### config.mk
export PLATFORM = asap7
export DESIGN_NAME = load_store_unit
export DESIGN_NICKNAME = d
export VERILOG_FILES = /design/src/rtl/load_store_unit.sv
export SDC_FILE = /design/constraint.sdc
export NUM_CORES = 1
export LEC_CHECK = 0
export ABC_CLOCK_PERIOD_IN_PS = 390
export BUFFER_PORTS_ARGS = -buffer_cell BUFx2_ASAP7_75t_R
export CAP_MARGIN = 25
export CORE_ASPECT_RATIO = 1.2
export CORE_UTILIZATION = 57
export CORNER = BC
export CTS_CLUSTER_SIZE = 30
export DETAILED_ROUTE_END_ITERATION = 16
export GPL_ROUTABILITY_DRIVEN = 0
export PLACE_DENSITY_LB_ADDON = 0.25
export SLEW_MARGIN = 10
export SYNTH_ARGS = -nofsm -noshare
export SYNTH_HDL_FRONTEND = slang
export SYNTH_SLANG_ARGS = --single-unit
### constraint.sdc
# times in ps, capacitances in fF
create_clock -name clk -period 390 [get_ports clk]
set_input_delay 19.5 -clock clk [delete_from_list [all_inputs] [get_ports clk]]
set_output_delay 19.5 -clock clk [all_outputs]
set_load 2 [all_outputs]
### src/rtl/load_store_unit.sv
// -----------------------------------------------------------------------------
// load_store_unit
//
// Memory-stage load/store unit. Converts the registered EX/MEM address, store
// data and control into a single req/ack transaction on the data-memory bus,
// stalls the pipeline until that transaction completes, and returns aligned,
// extended load data. Flags misaligned/illegal accesses and bus timeouts.
//
// Ports:
//   clk                clock, all state changes on the rising edge
//   rst                synchronous active-low reset
//   i_alu_result       byte address
//   i_write_data       store data
//   i_ctrl_mem_write   store request (wins if both requests are high)
//   i_ctrl_mem2reg     load request
//   i_ctrl_word_size   funct3 size: 000 B, 001 H, 010 W, 100 BU, 101 HU
//   o_stall            combinational pipeline freeze
//   o_dmem_req         bus request (registered)
//   o_dmem_we          bus write enable
//   o_dmem_addr        word-aligned bus address
//   o_dmem_wdata       lane-replicated store data
//   o_dmem_be          byte enables
//   i_dmem_ack         one-cycle completion strobe
//   i_dmem_rdata       read word, valid with i_dmem_ack
//   o_mem_data         extended load result (registered)
//   o_misaligned       one-cycle pulse for a misaligned or illegal access
//   o_bus_error        one-cycle pulse when a transaction times out
// -----------------------------------------------------------------------------
module load_store_unit #(
  parameter int unsigned OPERAND_WIDTH  = 32,  // only 32 is supported
  parameter int unsigned TIMEOUT_CYCLES = 16   // 1..255
) (
  input  logic                     clk,
  input  logic                     rst,
  input  logic [OPERAND_WIDTH-1:0] i_alu_result,
  input  logic [OPERAND_WIDTH-1:0] i_write_data,
  input  logic                     i_ctrl_mem_write,
  input  logic                     i_ctrl_mem2reg,
  input  logic [2:0]               i_ctrl_word_size,
  output logic                     o_stall,
  output logic                     o_dmem_req,
  output logic                     o_dmem_we,
  output logic [OPERAND_WIDTH-1:0] o_dmem_addr,
  output logic [OPERAND_WIDTH-1:0] o_dmem_wdata,
  output logic [3:0]               o_dmem_be,
  input  logic                     i_dmem_ack,
  input  logic [OPERAND_WIDTH-1:0] i_dmem_rdata,
  output logic [OPERAND_WIDTH-1:0] o_mem_data,
  output logic                     o_misaligned,
  output logic                     o_bus_error
);

  // Reset level shared with the rest of the core (active low).
  localparam logic RESET = 1'b0;

  // Last BUSY count value before the transaction is abandoned.
  localparam logic [7:0] TO_LAST = 8'(TIMEOUT_CYCLES - 1);

  typedef enum logic [1:0] {
    StIdle,
    StBusy,
    StDone
  } state_e;

  state_e                     r_state;
  logic [7:0]                 r_cnt;
  logic                       r_req;
  logic                       r_we;
  logic [OPERAND_WIDTH-1:0]   r_addr;
  logic [OPERAND_WIDTH-1:0]   r_wdata;
  logic [3:0]                 r_be;
  logic                       r_is_load;
  logic [2:0]                 r_size;
  logic [1:0]                 r_lo;
  logic [OPERAND_WIDTH-1:0]   r_mem_data;
  logic                       r_misaligned;
  logic                       r_bus_error;

  logic                       w_access;
  logic                       w_is_store;
  logic [1:0]                 w_lo;
  logic                       w_bad;
  logic [3:0]                 w_be;
  logic [OPERAND_WIDTH-1:0]   w_wdata;
  logic [7:0]                 w_byte;
  logic [15:0]                w_half;
  logic [OPERAND_WIDTH-1:0]   w_load_data;

  assign w_access   = i_ctrl_mem_write | i_ctrl_mem2reg;
  assign w_is_store = i_ctrl_mem_write;
  assign w_lo       = i_alu_result[1:0];

  // Illegal size codes, misaligned halves/words, and stores of unsigned sizes.
  always_comb begin
    w_bad = 1'b0;
    case (i_ctrl_word_size)
      3'b000:  w_bad = 1'b0;
      3'b001:  w_bad = w_lo[0];
      3'b010:  w_bad = |w_lo;
      3'b100:  w_bad = w_is_store;
      3'b101:  w_bad = w_lo[0] | w_is_store;
      default: w_bad = 1'b1;
    endcase
  end

  // Byte enables and lane replication; size[1:0] covers both signed and
  // unsigned variants since illegal combinations never reach the bus.
  always_comb begin
    w_be    = 4'b1111;
    w_wdata = i_write_data;
    case (i_ctrl_word_size[1:0])
      2'b00: begin
        w_be    = 4'b0001 << w_lo;
        w_wdata = {4{i_write_data[7:0]}};
      end
      2'b01: begin
        w_be    = w_lo[1] ? 4'b1100 : 4'b0011;
        w_wdata = {2{i_write_data[15:0]}};
      end
      default: begin
        w_be    = 4'b1111;
        w_wdata = i_write_data;
      end
    endcase
  end

  // Lane extraction uses the registered offset/size so the bus phase does not
  // depend on the upstream inputs.
  always_comb begin
    w_byte = i_dmem_rdata[7:0];
    case (r_lo)
      2'd0:    w_byte = i_dmem_rdata[7:0];
      2'd1:    w_byte = i_dmem_rdata[15:8];
      2'd2:    w_byte = i_dmem_rdata[23:16];
      default: w_byte = i_dmem_rdata[31:24];
    endcase
    w_half = r_lo[1] ? i_dmem_rdata[31:16] : i_dmem_rdata[15:0];

    w_load_data = '0;
    case (r_size)
      3'b000:  w_load_data = {{24{w_byte[7]}}, w_byte};
      3'b001:  w_load_data = {{16{w_half[15]}}, w_half};
      3'b010:  w_load_data = i_dmem_rdata;
      3'b100:  w_load_data = {24'h0, w_byte};
      3'b101:  w_load_data = {16'h0, w_half};
      default: w_load_data = '0;
    endcase
  end

  always_ff @(posedge clk) begin
    if (rst == RESET) begin
      r_state      <= StIdle;
      r_cnt        <= '0;
      r_req        <= 1'b0;
      r_we         <= 1'b0;
      r_addr       <= '0;
      r_wdata      <= '0;
      r_be         <= '0;
      r_is_load    <= 1'b0;
      r_size       <= '0;
      r_lo         <= '0;
      r_mem_data   <= '0;
      r_misaligned <= 1'b0;
      r_bus_error  <= 1'b0;
    end else begin
      r_misaligned <= 1'b0;
      r_bus_error  <= 1'b0;
      case (r_state)
        StIdle: begin
          if (w_access) begin
            if (w_bad) begin
              r_misaligned <= 1'b1;
              if (!w_is_store) begin
                r_mem_data <= '0;
              end
            end else begin
              r_we      <= w_is_store;
              r_addr    <= {i_alu_result[31:2], 2'b00};
              r_wdata   <= w_wdata;
              r_be      <= w_be;
              r_is_load <= ~w_is_store;
              r_size    <= i_ctrl_word_size;
              r_lo      <= w_lo;
              r_req     <= 1'b1;
              r_cnt     <= '0;
              r_state   <= StBusy;
            end
          end
        end
        StBusy: begin
          // Ack takes priority over a simultaneous timeout.
          if (i_dmem_ack) begin
            if (r_is_load) begin
              r_mem_data <= w_load_data;
            end
            r_req   <= 1'b0;
            r_state <= StDone;
          end else if (r_cnt == TO_LAST) begin
            if (r_is_load) begin
              r_mem_data <= '0;
            end
            r_bus_error <= 1'b1;
            r_req       <= 1'b0;
            r_state     <= StDone;
          end else begin
            r_cnt <= r_cnt + 8'd1;
          end
        end
        StDone: begin
          // The held instruction leaves this cycle; never re-issue it.
          r_cnt   <= '0;
          r_state <= StIdle;
        end
        default: begin
          r_req   <= 1'b0;
          r_state <= StIdle;
        end
      endcase
    end
  end

  assign o_stall      = ((r_state == StIdle) & w_access & ~w_bad) | (r_state == StBusy);
  assign o_dmem_req   = r_req;
  assign o_dmem_we    = r_we;
  assign o_dmem_addr  = r_addr;
  assign o_dmem_wdata = r_wdata;
  assign o_dmem_be    = r_be;
  assign o_mem_data   = r_mem_data;
  assign o_misaligned = r_misaligned;
  assign o_bus_error  = r_bus_error;

endmodule

==> results of run 1 <==
-- metal layers --
layer | GRT usage | vias to the layer above
M1 | - | 3106
M2 | 0.266 | 4301
M3 | 0.305 | 748
M4 | 0.0591 | 123
M5 | 0.0440 | 0
M6 | 0 | 0
M7 | 0 | -
-- layout make-up --
cell class	instances	area, um^2	area share
clock inverter	6	0.437	0.00378
clock buffer	25	4.72	0.0408
multi-input combinational	392	41.2	0.356
timing repair buffer	365	26.7	0.231
tie	2	0.0875	0.000756
sequential	118	34.4	0.297
tap	98	2.86	0.0247
inverter	120	5.25	0.0454
-- cell families after synthesis --
logic type / after synthesis / synth area share
AO/OA/AOI/OAI: 294 / 0.377
buffers and inverters: 183 / 0.117
flip-flops: 118 / 0.402
other: 1 / 0.000511
AND/OR/NAND/NOR: 98 / 0.104
-- placed cells by master (no fill, tap or decap), drive strengths merged --
cell type and n:
AO221 26, INV 126, AND5 1, NOR2 8, OR5 1, AO21 103
OR3 6, AOI21 2, OA222 1, OAI21 4, OA221 1, NAND2 7
AND2 55, AO22 7, AND3 7, AO211 2, AO32 41, OA211 79
TIELO 2, OR4 2, OA21 27, BUF 390, NOR3 1, OR2 5
OA31 1, AND4 5, DFFHQN 118
-- metrics by stage --
| step | cell area [um^2] | total power, W | cells |
|---|---|---|---|
| after CTS | 114 | 0.00137 | 1099 |
| after global placement | 99.1 | 0.000817 | 939 |
| final | 116 | 0.00139 | 1126 |
| after detailed placement | 99.1 | 0.000822 | 939 |
| after global routing | 116 | 0.00142 | 1126 |
| after floorplan | 85.7 | 0.000755 | 695 |
-- sequential cells by signal, summed over array words and instances, names as in the netlist --
name	cells
o_dmem_wdata	32
o_mem_data	32
o_dmem_addr	30
r_cnt	8
o_dmem_be	4
r_size	3
r_lo	2
r_state	2
o_bus_error	1
o_dmem_req	1
o_dmem_we	1
o_misaligned	1
r_is_load	1
-- synth_stat cells, types with 2 or more instances --
cell,instances,area share
AND2x2,54,0.055
AND3x1,6,0.0061
AND4x1,5,0.0060
AO211x2,2,0.0054
AO21x1,103,0.11
AO221x1,26,0.044
AO22x1,7,0.011
AO32x1,41,0.056
AOI21x1,2,0.0027
BUFx2,58,0.049
BUFx3,3,0.0031
BUFx6f,2,0.0034
DFFHQNx1,118,0.40
INVx1,120,0.061
NAND2x1,7,0.0072
NOR2x1,8,0.0082
OA211x2,79,0.11
OA21x2,27,0.032
OAI21x1,4,0.0054
OR2x2,5,0.0051
OR3x1,6,0.0061
OR4x1,2,0.0024
-- worst max-delay path, delay by kind of cell, from the launching register on --
kind / cells / cell delay [ps]
AOI/OAI and AO/OA: 2 / 43
buffers and inverters: 2 / 61
DFF: 1 / 55
and+or+nand+nor: 1 / 17
-- final timing paths --
check                                  start                           to  slack, ps
setup / recovery     r_state[0]$_SDFFE_PN0P_                      o_stall        124
setup reg to reg        r_lo[1]$_SDFFE_PN0P_  o_mem_data[25]$_SDFFE_PN0P_        125
hold reg to reg   o_mem_data[2]$_SDFFE_PN0P_   o_mem_data[2]$_SDFFE_PN0P_         46
hold / removal               i_alu_result[4]  o_dmem_addr[4]$_SDFFE_PN0P_          2
-- power breakdown --
part           switching (W)  internal, W
Sequential         0.0000152     0.000500
Combinational       0.000158     0.000180
Clock               0.000196     0.000341
==> qor.yml, run 1 <==
cp-end-kind: "primary output"
hold_path_depth: 4
setup_viol: 0
synth_area_um2: 85.6
reg2reg_depth: 5
wl_um: 2480
die_x_um: 13.2
cp.arrival_ps: 247
design.die.area_um2: 203
syn_to_final_growth_pct: 35.1
start_util: 0.582
final_core_util: 0.786
io_buffers: 206
core-area_um2: 147
grt_max_degree: 147
drtIter0Drc: 233
cp.required_ps: 371
drv_slew: 0
wl_m3_um: 1320
track_usage: 0.139
setup_ws_ps: 124
hold_viol: 0
cts_buffers: 17
synthCells: 694
slowest_stage: "DFFHQNx1"
m2Wirelength_um: 744
m4WireLength_um: 312
post-route-drc-count: 0
finalClockSkew_ps: 5.57
yosys_warnings: 1
cts_tree: "built"
clockRootBuffer: "BUFx4"
synth_seq_area_share: 0.402
rows: 49
critical_path.cell_chain: "OAI21x1 > NOR2x1 > BUFx3 > AO21x1 > BUFx2"
async_flop_share: 0
ctsLongestPathBuffers: 2
grt_setup_unrepaired: "no"
first_pass_iters: 5
cts_hold_buf: 129
max-cap-violations: 0
cts_sinks: 118
cellPowerDensity_mw_per_mm2: 12000
htree_num_levels: 4
synthDistinctLibCells: 31
vias: 8278
worstSkewPairLatency_ps: 64
vias_per_cell: 7.35
fmax_ghz: 3.76
diodes: 0
status: "completed"
postCtsSetupBuffers: 0
hold_slack_ps: 2.20
pre_cts_ws_ps: 131
hpwl_um: 1530
max_stage_delay_ps: 55
die-height_um: 15.4
tns_ps: 0
fill_cells: 635
maxUsedRoutingLayer: "M5"
io-pin-count: 209
grt_pass1_wl_um: 3710
grt_pass1_vias: 7647
drive_above_1_share: 0.554
power_leakage_nw: 71.3
fin_nets: 1120
worstPathMaxFanout: 73
ir_drop_v: 0.00587
hold_path.class: "in -> reg"
crit_type: "reg -> out"
antenna_left: 0
wl_per_cell_um: 2.21
syn_avg_cell_area_um2: 0.123
grt.overflow.total: 0
max_slew_margin: 0.337
startpoint_type: "register"
clkTransAtPathRegs_ps: 11
synth_flop_cell: "DFFHQNx1"
tightest_slew_ps: 212
min_period_over_period: 0.682
synth-seq-cells: 118
fin_crit_ps: 266
cts_resized: 0
No activity file was read; power rests on OpenSTA's default activity.
==> run 2: changes to the inputs <==
ABC_CLOCK_PERIOD_IN_PS = 220   (was 390)
CORE_UTILIZATION = 48   (was 57)
clock period = 220 ps   (was 390 ps; I/O delays follow)
==> run 2 against run 1 <==
Worst hold slack is essentially flat. Sequential power grew 75%. Combinational power grew 96%. Die area grew 16%. Clock skew shrank 2.0 ps. Clock-buffer cell count grew 1. Sequential share of layout area shrank 2.2 points. Register-to-register slack lost 110 ps. Non-clock buffer count grew 96. Critical path depth is the same. Final area grew 8.0%. Cell count grew 9.3%.
==> qor.yml, run 2 (synthesis results as in run 1) <==
status: "completed"
antenna_left: 0
max_stage_delay_ps: 44
ir_drop_v: 0.00772
layout_common_cells: "BUFx2, INVx1, DFFHQNx1, AO21x1, OA211x2"
cts_buffers: 17
io_buffers: 206
vias_per_cell: 7.04
cp.arrival_ps: 199
hpwl_um: 1660
max_slew_margin: 0.699
final_cells: 1231
core-area_um2: 174
track_usage: 0.127
worstPathMaxFanout: 12
finalClockSkew_ps: 3.56
drive_above_1_share: 0.596
fmax_ghz: 4.76
drtIter0Drc: 213
grt_pass1_wl_um: 3870
diodes: 0
max-cap-violations: 0
grt.overflow.total: 0
total_power_w: 0.00270
die-height_um: 16.6
die_x_um: 14.2
critical_path.cell_chain: "OAI21x1 > NOR2x2 > BUFx3 > AO21x1 > BUFx2"
fin_crit_ps: 210
mostFrequentLayoutCell: "BUFx2"
cellPowerDensity_mw_per_mm2: 21600
cp.required_ps: 209
power_leakage_nw: 79.1
setup_viol: 0
startpoint_type: "register"
crit_family: "flip-flops"
wl_um: 2550
design.die.area_um2: 236
io-pin-count: 209
cp-end-kind: "primary output"
hold_path.class: "in -> reg"
htree_num_levels: 4
tightest_slew_ps: 96.4
post-route-drc-count: 0
hold_viol: 0
cts_tree: "built"
post-place-cells: 970
path_buf_inv: 2
drv_slew: 0
vias: 8671
rows: 53
min_period_over_period: 0.955
crit_type: "reg -> out"
slowest_stage: "DFFHQNx2"
grt_setup_unrepaired: "no"
cts_sinks: 118
tns_ps: 0
grt_pass1_vias: 8018
worstSkewPairLatency_ps: 61
syn_to_final_growth_pct: 45.9
ctsLongestPathBuffers: 2
start_util: 0.492
fin_nets: 1216
first_pass_iters: 4
clkTransAtPathRegs_ps: 11
wl_per_cell_um: 2.07
clockRootBuffer: "BUFx4"
grt_max_degree: 43
run 2: changes by cell type in the layout (fill, tap and decap cells not counted), sizes merged:
cell / delta
BUF: +97
run 2: report_power, final:
| group | switching, W | internal, W |
|---|---|---|
| Sequential | 0.0000174 | 0.000887 |
| Clock | 0.000366 | 0.000763 |
| Combinational | 0.000301 | 0.000361 |
| Total | 0.000685 | 0.00201 |
run 2: final cells by class:
| type | count | area [um^2] |
|---|---|---|
| Tap cell | 106 | 3.09 |
| Clock inverter | 6 | 0.496 |
| Inverter | 120 | 5.26 |
| Multi-Input combinational cell | 392 | 41.3 |
| Tie cell | 2 | 0.0875 |
| Sequential cell | 118 | 34.4 |
| Timing Repair Buffer | 461 | 34.4 |
| Fill cell | 820 | 49.0 |
| Clock buffer | 26 | 5.80 |
run 2: path summary, 6_finish.rpt:
path,start,end,slack (ps),cells after the start
setup reg to reg,r_cnt[6]$_SDFFE_PN0P_,o_mem_data[7]$_SDFFE_PN0P_,13,6
hold / removal,i_alu_result[0],r_lo[0]$_SDFFE_PN0P_,2,4
setup / recovery,r_state[0]$_SDFFE_PN0P_,o_stall,10,5
hold reg to reg,o_mem_data[5]$_SDFFE_PN0P_,o_mem_data[5]$_SDFFE_PN0P_,46,2
run 2: worst reg2reg max path, stage delays in order, from the launching register on:
cell and delay, ps:
DFFHQNx1 46, AND4x1 26, AND3x2 27, NOR2x1 14, OR3x1 22, BUFx3 25
AO32x1 42
run 2: what timing repair did:
item	CTS	global route
hold buffers	202	25
endpoints found under the setup margin	1	1
setup buffers	1	1
resized for setup	3	0
hold endpoints to repair	104	20
pin swaps	1	0
run 2: layer usage:
layer  wire length [um]  vias to the layer above  track usage
M7                    0                        -            0
M6                    0                        0            0
M5                  127                        0       0.0494
M4                  359                      143       0.0512
M3                 1310                      800        0.266
M2                  750                     4429        0.252
M1                    -                     3299            -
run 2: per-stage QoR:
step	setup slack (ps)	area, um^2	util	hold WS (ps)
global placement	21.2	102	0.585	31.4
detailed placement	16.2	102	0.585	31.0
global route	2.38	125	0.718	-0.281
finish	9.88	125	0.718	2.17
CTS	3.71	123	0.707	-12.9
floorplan	21.9	85.7	-	14.2
==> run 3: changes to the inputs <==
GPL_TIMING_DRIVEN = 0   (was unset)
==> run 3 against run 2 <==
Worst hold slack got worse by 1.0 ps. Sequential power about the same. Non-clock buffer count increased by 43. Combinational power increased by 3%. Global-route usage increased by 0.35 points. Sequential share of layout area decreased by 0.60 points. Flip-flop and latch count unchanged. Cell count increased by 3.5%. Critical endpoint is now o_mem_data[7]$_SDFFE_PN0P_. Largest cell class unchanged.
==> qor.yml, run 3 (synthesis results as in run 1) <==
status: "completed"
startpoint_type: "register"
cp.required_ps: 276
io_buffers: 205
reg2reg_setup_slack_ps: 9
syn_to_final_growth_pct: 49.1
antenna_left: 0
post-route-drc-count: 0
tightest_slew_ps: 66.1
wl_um: 2620
diodes: 0
io-pin-count: 209
vias: 8782
design.die.area_um2: 236
critPathLaunch: "r_size[2]$_SDFFE_PN0P_"
tns_ps: 0
grt_setup_unrepaired: "no"
grt_pass1_vias: 8031
fin_crit_ps: 211
slowest_stage: "DFFHQNx1"
ir_drop_v: 0.00720
cellPowerDensity_mw_per_mm2: 21300
r2r_start: "r_size[2]$_SDFFE_PN0P_"
min_period_over_period: 0.957
fmax_ghz: 4.75
first_pass_iters: 4
max_slew_margin: 0.793
rows: 53
start_util: 0.492
hold_start: "i_alu_result[1]"
clkTransAtPathRegs_ps: 11
drv_slew: 0
cp.arrival_ps: 266
worstPathMaxFanout: 10
cts_buffers: 17
hpwl_um: 1760
vias_per_cell: 6.89
wl_per_cell_um: 2.06
track_usage: 0.130
drive_above_1_share: 0.609
ctsLongestPathBuffers: 2
max-cap-violations: 0
layout_common_cells: "BUFx2, INVx1, DFFHQNx1, AO21x1, OA211x2"
finalClockSkew_ps: 3.68
grt_pass1_wl_um: 3920
path_common_cell: "BUFx2"
core-area_um2: 174
power_leakage_nw: 80.6
hold_slack_ps: 1.13
die-height_um: 16.6
critical_path.cell_chain: "BUFx2 > NAND2x1 > NOR2x1 > BUFx2 > AO21x1 > AO221x1 > BUFx2 > AO32x1 > BUFx2"
cts_tree: "built"
setup_viol: 0
grt_max_degree: 20
clockRootBuffer: "BUFx4"
mostFrequentLayoutCell: "BUFx2"
grt.overflow.total: 0
max_stage_delay_ps: 34
hold_viol: 0
crit_type: "reg -> reg"
htree_num_levels: 4
cp-end-kind: "register"
rr_endpoint: "o_mem_data[7]$_SDFFE_PN0P_"
worstSkewPairLatency_ps: 62
fin_nets: 1259
hold_path.class: "in -> reg"
worstSetupEndpoint: "o_mem_data[7]$_SDFFE_PN0P_"
reg2reg_depth: 9
drtIter0Drc: 283
die_x_um: 14.2
cts_sinks: 118
==> run 3: cell types whose count changed in the layout (fill, tap and decap cells not counted), sizes merged <==
cell | previous run | this run
BUF | 487 | 528
INV | 126 | 127
CKINVDC | 0 | 1
==> run 3: repair_timing <==
action | 4_1_cts | 5_1_grt
setup endpoints to repair | 1 | 19
endpoints found under the hold margin | 110 | 17
gates resized for setup | 2 | 5
pin swaps | 0 | 2
hold buffers | 209 | 24
gates cloned | 0 | 0
setup buffers | 0 | 4
==> run 3: metal layers <==
metal | track usage | vias up | wire length, um
M5 | 0.0388 | 2 | 107
M6 | 0 | 0 | 0
M1 | - | 3385 | -
M3 | 0.275 | 765 | 1340
M4 | 0.0629 | 137 | 368
M2 | 0.259 | 4493 | 798
M7 | 0 | - | 0
==> run 3: worst min path at each step <==
stage | to | slack [ps] | cells past startpoint
after floorplan | o_bus_error$_SDFF_PP0_ | 14 | 2
after global placement | o_bus_error$_SDFF_PP0_ | 31 | 3
after detailed placement | o_bus_error$_SDFF_PP0_ | 31 | 3
after CTS | o_mem_data[22]$_SDFFE_PN0P_ | -13 | 3
after global routing | r_lo[1]$_SDFFE_PN0P_ | 0.02 | 4
final | r_lo[1]$_SDFFE_PN0P_ | 1 | 4
==> run 3: where the power goes <==
group | internal (W) | switching (W)
Clock | 0.000739 | 0.000398
Combinational | 0.000373 | 0.000308
Sequential | 0.000887 | 0.0000179
==> run 3: worst max-delay path: cells and delay by family (launching register included) <==
kind,cells,cell delay [ps]
flip-flops,1,34
buffers and inverters,4,76
AO/OA/AOI/OAI,3,60
AND/OR/NAND/NOR,2,33
==> run 3: cell type report <==
cell class                 count  area (um^2)
buffer                        62         4.78
clock buffer                  24         5.50
clock inverter                 8         1.01
fill                         841         46.2
inverter                     120         5.25
multi-input combinational    392         41.2
sequential                   118         34.4
tap                          106         3.09
tie                            2       0.0875
timing repair buffer         442         32.3
==> run 3: stage by stage <==
step	cells	util	power (W)	cell area, um^2	setup WS, ps
finish	1274	0.734	0.00272	128	9.41
global route	1274	0.734	0.00278	128	3.74
CTS	1246	0.721	0.00270	125	1.85
detailed placement	1006	0.596	0.00149	104	0.0262
global placement	1006	0.596	0.00149	104	-1.47
floorplan	695	-	0.00134	85.7	21.9
